### src/rtl/sfp_peer_sum_rd_if.sv
// Bus bundle between the core controller / peer FIFO side and sfp_peer_sum_rd.
// The single_core signal exists only when SFP_PEER_BYPASS_EN is defined.
interface sfp_peer_sum_rd_if #(
  parameter int SUM_BW = 24
);
  logic              peer_empty;
  logic              peer_rd;
  logic [SUM_BW-1:0] peer_sum;
  logic              div_req;
  logic              div;
  logic [SUM_BW-1:0] sum_in;
  logic [3:0]        pend_cnt;
  logic [7:0]        rows_done;
  logic              req_ovf;
`ifdef SFP_PEER_BYPASS_EN
  logic              single_core;

  modport master (
    output peer_empty, peer_sum, div_req, single_core,
    input  peer_rd, div, sum_in, pend_cnt, rows_done, req_ovf
  );

  modport slave (
    input  peer_empty, peer_sum, div_req, single_core,
    output peer_rd, div, sum_in, pend_cnt, rows_done, req_ovf
  );
`else
  modport master (
    output peer_empty, peer_sum, div_req,
    input  peer_rd, div, sum_in, pend_cnt, rows_done, req_ovf
  );

  modport slave (
    input  peer_empty, peer_sum, div_req,
    output peer_rd, div, sum_in, pend_cnt, rows_done, req_ovf
  );
`endif
endinterface

### src/rtl/sfp_peer_sum_rd.sv
// Read side of the cross-core partial-sum link: prefetches peer sums, issues sfp_row divides.
// Define SFP_PEER_BYPASS_EN to add the single_core bypass (zero sum, no peer reads).
module sfp_peer_sum_rd #(
  parameter int BW      = 8,
  parameter int BW_PSUM = 2*BW+4,
  parameter int SUM_BW  = BW_PSUM+4,
  parameter int DEPTH   = 4
) (
  input logic              clk,
  input logic              reset_n,
  sfp_peer_sum_rd_if.slave bus
);
  localparam int PW = $clog2(DEPTH);
  localparam int OW = PW + 1;
  localparam logic [OW:0] DEPTH_V = DEPTH[OW:0];

  logic [SUM_BW-1:0] buf_q [DEPTH];
  logic [PW-1:0]     wr_ptr_q;
  logic [PW-1:0]     rd_ptr_q;
  logic [OW-1:0]     occ_q;
  logic [OW-1:0]     occ_d;
  logic              inflight_q;
  logic              div_q;
  logic              div_d;
  logic [SUM_BW-1:0] sum_in_q;
  logic [SUM_BW-1:0] sum_in_d;
  logic [3:0]        pend_q;
  logic [3:0]        pend_d;
  logic [7:0]        rows_q;
  logic [7:0]        rows_d;
  logic              ovf_q;
  logic              ovf_d;
  logic              bypass;
  logic              peer_rd;
  logic              issue;
  logic              pop;
  logic [OW:0]       used;

`ifdef SFP_PEER_BYPASS_EN
  assign bypass = bus.single_core;
`else
  assign bypass = 1'b0;
`endif

  // An in-flight read already owns a slot, so it counts toward the fill level.
  assign used    = {1'b0, occ_q} + {{OW{1'b0}}, inflight_q};
  assign peer_rd = reset_n && !bypass && !bus.peer_empty && (used < DEPTH_V);

  assign issue = (pend_q != 4'd0) && !div_q && (bypass || (occ_q != '0));
  assign pop   = issue && !bypass;

  always_comb begin
    occ_d    = occ_q;
    pend_d   = pend_q;
    ovf_d    = ovf_q;
    div_d    = issue;
    sum_in_d = sum_in_q;
    rows_d   = rows_q;

    case ({inflight_q, pop})
      2'b10:   occ_d = occ_q + 1'b1;
      2'b01:   occ_d = occ_q - 1'b1;
      default: occ_d = occ_q;
    endcase

    // A request landing on an issue cycle cancels out and can never overflow.
    if (bus.div_req && !issue) begin
      if (pend_q == 4'hF) begin
        ovf_d = 1'b1;
      end else begin
        pend_d = pend_q + 4'd1;
      end
    end else if (!bus.div_req && issue) begin
      pend_d = pend_q - 4'd1;
    end

    if (issue) begin
      sum_in_d = bypass ? '0 : buf_q[rd_ptr_q];
      rows_d   = rows_q + 8'd1;
    end
  end

  always_ff @(posedge clk or negedge reset_n) begin
    if (!reset_n) begin
      for (int i = 0; i < DEPTH; i++) begin
        buf_q[i] <= '0;
      end
      wr_ptr_q   <= '0;
      rd_ptr_q   <= '0;
      occ_q      <= '0;
      inflight_q <= 1'b0;
      div_q      <= 1'b0;
      sum_in_q   <= '0;
      pend_q     <= '0;
      rows_q     <= '0;
      ovf_q      <= 1'b0;
    end else begin
      inflight_q <= peer_rd;
      if (inflight_q) begin
        buf_q[wr_ptr_q] <= bus.peer_sum;
        wr_ptr_q        <= wr_ptr_q + 1'b1;
      end
      if (pop) begin
        rd_ptr_q <= rd_ptr_q + 1'b1;
      end
      occ_q    <= occ_d;
      div_q    <= div_d;
      sum_in_q <= sum_in_d;
      pend_q   <= pend_d;
      rows_q   <= rows_d;
      ovf_q    <= ovf_d;
    end
  end

  assign bus.peer_rd   = peer_rd;
  assign bus.div       = div_q;
  assign bus.sum_in    = sum_in_q;
  assign bus.pend_cnt  = pend_q;
  assign bus.rows_done = rows_q;
  assign bus.req_ovf   = ovf_q;

endmodule

### src/flat_wrapper.sv
// flat-port wrapper written by rule: the top's interface ports become plain ports
module sfp_peer_sum_rd_flat 
#(
  parameter int BW      = 8,
  parameter int BW_PSUM = 2*BW+4,
  parameter int SUM_BW  = BW_PSUM+4,
  parameter int DEPTH   = 4
)
  (clk, reset_n, bus_peer_empty, bus_peer_sum, bus_div_req, bus_peer_rd, bus_div, bus_sum_in, bus_pend_cnt, bus_rows_done, bus_req_ovf);
  sfp_peer_sum_rd_if #(.SUM_BW(SUM_BW)) bus_i ();
  input logic clk;
  input logic reset_n;
  input wire logic [$bits(bus_i.peer_empty)-1:0] bus_peer_empty;
  input wire logic [$bits(bus_i.peer_sum)-1:0] bus_peer_sum;
  input wire logic [$bits(bus_i.div_req)-1:0] bus_div_req;
  output wire logic [$bits(bus_i.peer_rd)-1:0] bus_peer_rd;
  output wire logic [$bits(bus_i.div)-1:0] bus_div;
  output wire logic [$bits(bus_i.sum_in)-1:0] bus_sum_in;
  output wire logic [$bits(bus_i.pend_cnt)-1:0] bus_pend_cnt;
  output wire logic [$bits(bus_i.rows_done)-1:0] bus_rows_done;
  output wire logic [$bits(bus_i.req_ovf)-1:0] bus_req_ovf;
  assign bus_i.peer_empty = bus_peer_empty;
  assign bus_i.peer_sum = bus_peer_sum;
  assign bus_i.div_req = bus_div_req;
  assign bus_peer_rd = bus_i.peer_rd;
  assign bus_div = bus_i.div;
  assign bus_sum_in = bus_i.sum_in;
  assign bus_pend_cnt = bus_i.pend_cnt;
  assign bus_rows_done = bus_i.rows_done;
  assign bus_req_ovf = bus_i.req_ovf;
  sfp_peer_sum_rd #(.BW(BW), .BW_PSUM(BW_PSUM), .SUM_BW(SUM_BW), .DEPTH(DEPTH)) u_core (.clk(clk), .reset_n(reset_n), .bus(bus_i));
endmodule
### config.mk
export PLATFORM = ihp-sg13g2
export DESIGN_NAME = sfp_peer_sum_rd_flat
export DESIGN_NICKNAME = d
export VERILOG_FILES = /design/src/rtl/sfp_peer_sum_rd_if.sv /design/src/rtl/sfp_peer_sum_rd.sv /design/src/flat_wrapper.sv
export SDC_FILE = /design/constraint.sdc
export NUM_CORES = 1
export LEC_CHECK = 0
export ABC_CLOCK_PERIOD_IN_PS = 2500
export BUFFER_PORTS_ARGS = -buffer_cell sg13g2_buf_4
export CELL_PAD_IN_SITES_DETAIL_PLACEMENT = 0
export CELL_PAD_IN_SITES_GLOBAL_PLACEMENT = 1
export CORE_MARGIN = 17
export CORE_UTILIZATION = 30
export CTS_CLUSTER_SIZE = 5
export DETAILED_ROUTE_END_ITERATION = 16
export PLACE_DENSITY_LB_ADDON = 0.1
export SKIP_LAST_GASP = 1
export SLEW_MARGIN = 10
export SYNTH_ARGS = -nofsm -noshare
export SYNTH_HDL_FRONTEND = slang
export SYNTH_SLANG_ARGS = --single-unit
export TNS_END_PERCENT = 20
### constraint.sdc
create_clock -name clk -period 2.5 [get_ports clk]
set_input_delay 0.125 -clock clk [delete_from_list [all_inputs] [get_ports clk]]
set_output_delay 0.125 -clock clk [all_outputs]
set_load 0.03 [all_outputs]
==> metrics.txt, run 1 <==
core area=around 38,000 µm²; number of cells on the critical path=3; setup skew after layout=0.00428 ns; Starting Density=between 30% and 40%; Pwr Total=between 10,000 and 15,000 µW; top_reg_cell synth=dfrbpq_1; final hold vios=0; drt total wl=20,400 µm; Final Critical Period=approximately 1.4 ns; main area contributors after synthesis=dfrbpq_1 (60%), mux2_1 (19%), mux4_1 (7.9%); CTS Sinks=~140; RSZ-0062 raised after global routing=false; Vias/cell=around 6.4; R2R depth=3; maximum buffer depth of the clock tree=3; Yosys warning count=1; HP Class=in2async; # IOs=67; Antenna diodes=0; post-synthesis sequential area ratio=about three fifths; post-CTS sizing=0; failing checks=fanout limit; DR DRC count=0; CP Cell Sequence=buf_1, mux4_1, mux2_1; commonest non-fill, non-tap cells in the layout=dfrbpq_1 (142), mux2_1 (120), buf_4 (66), buf_1 (54), buf_8 (33); largest area contributor in the netlist=dfrbpq_1; DR pass1 iterations=4; max-cap violations=0; CTS tree=built; # rows=just over 50; outcome=finished, violations left; CTS root buffer=buf_8; htree depth=5; R2R setup slack=approximately 1.1 ns; 1st-iter DRT viols=between 80 and 90; later-pin clock latency in the skew report=0.37 ns; # Taps=0; fraction of layout cells with a size suffix above 1=between 20% and 30%; commonest non-fill, non-tap cell in the layout=dfrbpq_1; CP max stage cell=buf_1; crit path capture=u_core.bus.sum_in[3]; IO Port Bufs=66; final design utilization=between 30% and 40%; Post-Syn Area=around 12,000 µm²; final setup vio count=0; Layout fillers=2,246; Critical Path Start=u_core.rd_ptr_q[0]; pwr dens=725 nW/µm²; Worst path top cell family by delay=multiplexers; Worst-Margin Slew=roughly 0.44 ns; data required time at the worst endpoint=around 2.8 ns; vias=~3,800; Max IR drop VDD=0.00786 V; Final period util=between 50% and 60%; CP peak stage delay=about 0.43 ns; Final HPWL DP=approximately 14,000 µm; Startpoint Class=flip-flop; #FFs+latches synth=around 140; Worst-path clk slew=0.02 ns; RR Startpoint=u_core.rd_ptr_q[0]; CP max FO=8; Final nets=about 610; first-pass GRT wire length=between 30,000 and 40,000 µm; Crit Path Category=reg2reg; Die H=between 200 and 250 µm; crit end category=flip-flop; largest net degree at the start of global routing=17; GP Congestion=0.468; CTS buffer count=between 40 and 50; vias in the first global route=~4,400; Total Negative Setup Slacks=0 ns; worst path bufs/invs=1; initial antenna violation count=0; WL/cell=34.6 µm; GRT overflow=0; Leak=about 1.6 µW; DIE AREA=between 50,000 and 60,000 µm²; slew margin rel.=82.3%; synth-to-layout area growth=24.9%; count of cell types in the netlist=37; Synth top area share=about three fifths; average cell area after synthesis=around 28 µm²; Syn Nets=around 440; Die W=230 µm; Slew Viols, Final=0; reg2reg end=u_core.bus.sum_in[3]; post-route ant nets=0; All-Layer GR Usage=5.30%; Syn Inst Count=408; pins over their fanout limit=1; crit path DAT=approximately 1.6 ns; achievable frequency=approximately 0.72 GHz
## area by class of cell
type | count | area (µm²) | area share [%]
clock inverter | 14 | 76.2 | 0.528
sequential | 142 | 6960 | 48.2
timing repair buffer | 149 | 1810 | 12.5
inverter | 7 | 38.1 | 0.264
clock buffer | 49 | 1500 | 10.4
multi-input combinational | 230 | 4060 | 28.1
## metal layers
metal | share of wire (%) | wire [µm] | track usage (%) | up-vias
Metal4 | 0.60 | 123 | 0 | 0
Metal2 | 51 | 10400 | 12.1 | 1784
Metal5 | 0 | 0 | 0 | -
Metal1 | - | - | - | 1994
Metal3 | 48 | 9860 | 9.35 | 19
## how the worst min path moves through the flow
stage | end | slack, ns | cells after the start
finish | u_core.bus.pend_cnt[3] | 0.12 | 2
global route | u_core.bus.pend_cnt[3] | 0.12 | 2
CTS | u_core.bus.pend_cnt[3] | 0.12 | 2
global placement | u_core.bus.req_ovf | 0.28 | 1
detailed placement | u_core.bus.rows_done[7] | 0.27 | 1
floorplan | u_core.buf_q[0] | 0.22 | 0
## per-stage QoR
stage	hold WS [ns]	setup WS [ns]	cells	instance area, µm²
CTS	0.120	1.08	591	14400
detailed placement	0.274	1.10	501	12400
finish	0.118	1.11	591	14400
global placement	0.283	1.13	501	12400
global route	0.115	0.986	591	14400
floorplan	0.222	1.44	408	11600
## cell families after synthesis
| logic type | after synthesis | synth area share [%] |
|---|---|---|
| compound gates | 16 | 1.47 |
| xor+xnor | 14 | 1.76 |
| buf+inv | 36 | 4.71 |
| flops | 142 | 60.2 |
| mux | 144 | 26.7 |
| simple gates | 56 | 5.15 |
## Yosys cell counts (4+ instances only)
cell      instances
nand2_1           5
dfrbpq_1        142
nand3_1          10
buf_4             4
and3_1            5
mux2_1          120
inv_1             7
nor2_1            7
xnor2_1          10
mux4_1           24
xor2_1            4
buf_8             6
buf_2             9
buf_16            4
a21oi_1           6
buf_1             6
## repair_timing
| action | 4_1_cts | 5_1_grt |
|---|---|---|
| setup buffers | 0 | 0 |
| hold endpoints to repair | 98 | 0 |
| hold buffers | 27 | 0 |
## registers in the layout, indices dropped and copies added, names as in the netlist
signal and count:
u_core.rd_ptr_q 2, u_core.bus.pend_cnt 4, u_core.bus.rows_done 8, u_core.buf_q 96
u_core.bus.req_ovf 1, u_core.occ_q 3, u_core.bus.sum_in 24, u_core.wr_ptr_q 2
u_core.bus.div 1, u_core.inflight_q 1
## report_power, final
group / switching [µW] / internal [µW]
clock network: 807 / 1910
registers: 454 / 4620
logic: 1050 / 1630
Power figures use the tool's default switching activity.
==> inputs of run 2 (changes only) <==
Settings changed: ABC_AREA set to 1, ABC_CLOCK_PERIOD_IN_PS 2500 to 1100.
Clock period 2.5 ns to 1.1 ns, I/O delays scaled along.
==> run 2 against run 1 <==
  * The run ends with fanout limit, setup timing unresolved
  * Via count increased by 35%
  * Final cell count increased by 52%
  * Routed wire length increased by 13%
  * Sequential cell count unchanged
  * Non-clock buffer count increased by 73
  * Global-route usage increased by 0.59 points
  * Register-to-register slack got worse by 1.1 ns
  * Critical path type unchanged
  * Critical endpoint is now u_core.bus.req_ovf
  * Largest cell class unchanged
==> metrics.txt, run 2 <==
Post-Syn Area=11,500 µm² (-0.89%); synth-to-layout area growth=34.5%; Syn Inst Count=658 (+61%); max-cap violations=0 (unchanged); reg2reg end=u_core.bus.req_ovf; post-synthesis sequential area ratio=60.7% (+0.54 points); max reg flops=96 (unchanged); htree depth=5 (unchanged); HP Class=in2reg; Slew Viols, Final=0 (unchanged); Syn Nets=686 (+57%); 1st-iter DRT viols=159 (+85%); achievable frequency=0.887 GHz (+23%); largest net degree at the start of global routing=17 (unchanged); fraction of layout cells with a size suffix above 1=21.5% (+0.21 points); Die H=229 µm (-0.38%); Final nets=917 (+51%); average cell area after synthesis=17.4 µm² (-39%); vias in the first global route=5,555 (+26%); Worst-Margin Slew=0.238 ns (-0.204 ns); # rows=51 (unchanged); IO Port Bufs=66 (unchanged); setup skew after layout=0.00429 ns (+0.00000591 ns); failing checks=fanout limit, setup timing; Yosys warning count=1 (unchanged); Starting Density=30.5% (-0.12 points); wl on Metal2=12,500 µm (+20%); #FFs+latches synth=142 (unchanged); Worst-path clk slew=0.02 ns (about the same); most common cell in the synthesized netlist=o21ai_1; Final HPWL DP=16,800 µm (+16%); DR pass1 iterations=4 (unchanged); commonest non-fill, non-tap cell in the layout=o21ai_1; DIE AREA=52,600 µm² (-0.76%); largest area contributor in the netlist=dfrbpq_1; later-pin clock latency in the skew report=0.37 ns (about the same); outcome=finished, violations left; pins over their fanout limit=1 (unchanged); Final period util=102% (+47 points); slew margin rel.=90.5% (+8.2 points); DR DRC count=0 (unchanged); Max IR drop VDD=0.0231 V (+190%); CTS Sinks=142 (unchanged); final design utilization=41.0% (+2.8 points); GRT overflow=0 (unchanged); commonest non-fill, non-tap cells in the layout=o21ai_1 (173), dfrbpq_1 (138), nand2_1 (107), buf_4 (80), buf_1 (74); crit path capture=u_core.bus.req_ovf; Biggest register=u_core.buf_q; # IOs=67 (unchanged); final setup vio count=4 (+4); final worst slack=-0.0271 ns (-1.14 ns); Synth top area share=60.7% (+0.54 points); post-route ant nets=0 (unchanged); # Taps=0 (unchanged); pwr dens=1610 nW/µm² (+120%); Antenna diodes=0 (unchanged); R2R setup slack=-0.03 ns (-1.14 ns); CTS buffer count=49 (unchanged); length of routed Metal4 wiring=158 µm (+28%); Vias/cell=5.68 (-12%); RR Startpoint=u_core.occ_q[1]; final hold vios=0 (unchanged); HP Start=bus_div_req; WL/cell=25.6 µm (-26%); top_reg_cell synth=dfrbpq_1; Startpoint Class=flip-flop; top post-synthesis cells by count=o21ai_1 (173), dfrbpq_1 (142), nand2_1 (110); core area=37,600 µm² (-0.49%); All-Layer GR Usage=5.89% (+0.59 points); GP Congestion=0.465 (-0.64%); vias=5,122 (+35%); count of cell types in the netlist=23 (-38%); R2R depth=12 (+9); data required time at the worst endpoint=1.35 ns (-1.40 ns); Total Negative Setup Slacks=-0.0694 ns (-0.0694 ns); crit path DAT=1.37 ns (-0.26 ns); Critical Path Start=u_core.occ_q[1]; RSZ-0062 raised after global routing=true; CTS tree=built; CP max FO=4 (-4); Die W=229 µm (-0.38%); Crit Path Category=reg2reg; Leak=1.50 µW (-4.8%); final instance area=15,400 µm² (+6.7%); crit end category=flip-flop; first-pass GRT wire length=36,000 µm (+14%); CTS root buffer=buf_8; initial antenna violation count=0 (unchanged); DP Area=13,200 µm² (+6.5%); drt total wl=23,000 µm (+13%); main area contributors after synthesis=dfrbpq_1 (61%), o21ai_1 (14%), nand2_1 (7.0%); Final Critical Period=1.13 ns (-0.258 ns); Metal3 routed WL=10,400 µm (+5.4%); maximum buffer depth of the clock tree=3 (unchanged)
## run 2: cell count changes after synthesis, sizes merged, moves of 5 or more
cell / change
mux4: -24
and3: -5
mux2: -96
a21oi: +24
nor2: +28
buf: +13
inv: +56
o21ai: +170
nand2: +110
## run 2: worst max-delay path: stages, from the launching register on
cell      delay, ns
dfrbpq_2       0.18
nor2_2         0.07
nand2_2        0.05
nand3_1        0.05
buf_2          0.10
nand2_2        0.06
inv_2          0.04
nand3b_1       0.12
buf_1          0.11
buf_1          0.07
buf_1          0.06
buf_1          0.07
nand2b_1       0.03
## run 2: per-layer routing
layer	up-vias	global-route usage, %	share of wire (%)
Metal1	2756	-	-
Metal2	2333	14.0	54
Metal3	33	9.97	45
Metal4	0	0	0.69
Metal5	-	0	0
## run 2: kinds of logic after synthesis
group | Yosys count | synth area share, %
AOI/OAI and AO/OA | 204 | 16.2
and+or+nand+nor | 168 | 11.3
DFF | 142 | 60.7
buffers and inverters | 105 | 6.10
muxes | 24 | 3.80
xor gates and xnor gates | 15 | 1.90
## run 2: worst min-delay path by stage
stage	endpoint	slack, ns	cells past startpoint
after detailed placement	u_core.bus.rows_done[7]	0.27	1
final	u_core.bus.pend_cnt[2]	0.08	5
after global routing	u_core.bus.pend_cnt[2]	0.09	5
after floorplan	u_core.buf_q[0]	0.15	0
after global placement	u_core.bus.rows_done[7]	0.27	1
after CTS	u_core.bus.pend_cnt[2]	0.03	5
## run 2: what timing repair did
item,4_1_cts,5_1_grt
gates resized for setup,1,11
setup buffers,4,13
cloned,0,0
pin swaps,3,3
hold endpoints to repair,101,0
hold buffers,27,0
endpoints found under the setup margin,33,35
## run 2: area by class of cell
class | count | area [µm²]
fill | 2307 | 22200
sequential | 142 | 6960
multi-input combinational | 411 | 3830
timing repair buffer | 222 | 2690
clock buffer | 49 | 1500
inverter | 63 | 354
clock inverter | 14 | 76.2
## run 2: through the flow
step / worst slack, ns / cells / hold WS (ns) / total power (µW)
6_report: -0.0271 / 901 / 0.0762 / 24800
4_1_cts: -0.0251 / 888 / 0.0343 / 24900
2_1_floorplan: -0.146 / 658 / 0.152 / 15700
3_3_place_gp: -0.0336 / 795 / 0.272 / 18400
5_1_grt: -0.136 / 901 / 0.0934 / 26200
3_5_place_dp: -0.0684 / 795 / 0.273 / 18500
## run 2: where the power goes
| group | total (µW) | switching, µW | internal [µW] |
|---|---|---|---|
| registers | 11500 | 896 | 10600 |
| logic | 7090 | 3740 | 3350 |
| clock network | 6210 | 1870 | 4340 |
==> inputs of run 3 (changes only) <==
Settings changed: ABC_AREA 1 to unset.
==> run 3 against run 2 <==
  * Combinational power decreased by 6.1%
  * The flow finishes with violations (fanout limit)
  * Critical endpoint is now bus_peer_rd
  * Non-clock buffer count decreased by 45
  * Sequential power about the same
==> metrics.txt, run 3 (synthesized netlist as in run 1, its figures left out) <==
area of the multi-input gates=4080 µm² (+6.6%); outcome=finished, violations left; RSZ-0062 raised after global routing=true; Flop pwr share=47.0% (+0.6 points); Slew Viols, Final=0 (unchanged); DR pass1 iterations=4 (unchanged); GRT overflow=0 (unchanged); pwr dens=1610 nW/µm² (+0.11%); Final period util=97.5% (-5.0 points); final hold vios=0 (unchanged); pins over their fanout limit=1 (unchanged); drt total wl=20,400 µm (-11%); GP Congestion=0.459 (-1.3%); GR Util Metal4=0% (unchanged); Crit Path Category=reg2out; 1st-iter DRT viols=87 (-45%); internal cell power=18,900 µW (+3.4%); Startpoint Class=flip-flop; CP Cell Sequence=buf_8, and3_1, nor4_2, buf_2, buf_8; core area=37,800 µm² (+0.49%); CTS root buffer=buf_8; HP Class=in2reg; Net Sw Power=5330 µW (-18%); CTS buffer count=49 (unchanged); Max IR drop VDD=0.0182 V (-21%); synth-to-layout area growth=30.2%; CP max stage cell=dfrbpq_2; final worst slack=0.0280 ns (+0.0550 ns); pre-CTS setup slack=0.0231 ns (+0.0916 ns); fraction of layout cells with a size suffix above 1=26.7% (+5.1 points); Final Critical Period=1.07 ns (-0.0550 ns); Die H=230 µm (+0.38%); FF+latch area=6960 µm² (about the same); post-route ant nets=0 (unchanged); max-cap violations=0 (unchanged); vias=3,863 (-25%); slew margin rel.=90.6% (+0.093 points); failing checks=fanout limit; WL/cell=33.0 µm (+29%); IO Port Bufs=66 (unchanged); max reg flops=96 (unchanged); most used cell, CP=buf_8; Vias/cell=6.24 (+9.8%); later-pin clock latency in the skew report=0.37 ns (about the same); Layout fillers=2,208 (-4.3%); DIE AREA=53,000 µm² (+0.77%); non-filler cells in the finished layout=619 (-31%); Global Route Metal2 Usage=12.3% (-1.7 points); CP max FO=7 (+3); All-Layer GR Usage=5.30% (-0.59 points); first-pass GRT wire length=31,700 µm (-12%); initial antenna violation count=0 (unchanged); Combinational Power Share=27.4% (-1.2 points); largest net degree at the start of global routing=17 (unchanged); sw frac=22.0% (-4.2 points); Inst Count DP=524 (-34%); achievable frequency=0.933 GHz (+5.1%); R2R setup slack=0.05 ns (+0.08 ns); Worst-Margin Slew=0.236 ns (-0.00232 ns); CTS Sinks=142 (unchanged); DR DRC count=0 (unchanged); commonest non-fill, non-tap cell in the layout=dfrbpq_1; Final HPWL DP=14,700 µm (-13%); Starting Density=30.6% (+0.12 points); Total Negative Setup Slacks=0 ns (+0.0694 ns); final setup vio count=0 (-4); grt peak-use layer=Metal2; clock share of power=25.5% (+0.5 points); Metal3 Track Usage GR=9.21% (-0.76 points); htree depth=5 (unchanged); # IOs=67 (unchanged); commonest non-fill, non-tap cells in the layout=dfrbpq_1 (139), mux2_1 (120), buf_4 (73), buf_8 (50), buf_1 (48); vias in the first global route=4,455 (-20%); Final nets=635 (-31%); hold slack=0.269 ns (+0.193 ns); maximum buffer depth of the clock tree=3 (unchanged); Worst-path clk slew=0.03 ns (about the same); crit path DAT=1.02 ns (-0.35 ns); Leak=1.56 µW (+3.7%); CTS tree=built; data required time at the worst endpoint=1.04 ns (-0.31 ns); crit end category=output pin; setup skew after layout=0.00368 ns (-0.000602 ns); Antenna diodes=0 (unchanged); Die W=230 µm (+0.38%); CP peak stage delay=0.20 ns (+0.02 ns); # Taps=0 (unchanged); Biggest register=u_core.buf_q; # rows=51 (unchanged)
-- run 3: layer usage --
layer   vias up  part of all wire, %  routed length [µm]
Metal2     1788                   51               10500
Metal5        -                    0                   0
Metal3       18                   48                9860
Metal1     2057                    -                   -
Metal4        0                 0.33                  67
-- run 3: final cells by class --
type	count	share of cell area, %
Clock buffer	49	9.99
Sequential cell	142	46.2
Timing Repair Buffer	177	15.9
Clock inverter	14	0.506
Inverter	7	0.253
Multi-Input combinational cell	230	27.1
-- run 3: worst max-delay path: cells and delay by family, from the launching register on --
family	cells	cell delay, ns
flip-flops	1	0.20
buffers and inverters	3	0.28
AND/OR/NAND/NOR	2	0.18
-- run 3: power groups by stage --
stage	Clock (µW)	Combinational (µW)	Sequential (µW)
detailed placement	0	6640	11500
global route	6510	7190	11700
floorplan	0	4570	11700
global placement	0	6610	11500
finish	6190	6660	11400
CTS	6270	6750	11500
-- run 3: per-stage QoR --
stage	cell area, µm²	power (µW)	util (%)
final	15100	24300	39.9
after floorplan	11600	16300	-
after global placement	12900	18100	34.2
after detailed placement	12900	18100	34.2
after global routing	15100	25300	39.9
after CTS	15000	24500	39.8
-- run 3: final timing paths --
path                                         start                 endpoint  cells past startpoint
min in group asynchronous                  reset_n  u_core.bus.rows_done[0]                      2
max in group asynchronous                  reset_n         u_core.buf_q[22]                      4
min reg2reg                u_core.bus.rows_done[7]  u_core.bus.rows_done[7]                      1
min                               bus_peer_sum[12]         u_core.buf_q[60]                      3
max                                u_core.occ_q[0]              bus_peer_rd                      5
max reg2reg                      u_core.inflight_q         u_core.buf_q[19]                      6
-- run 3: timing repair --
action | CTS | global route
setup buffers | 3 | 2
hold endpoints to repair | 102 | 0
endpoints found under the setup margin | 1 | 23
hold buffers | 27 | 0
gates resized for setup | 13 | 2
pin swaps | 0 | 1
gates cloned | 0 | 0
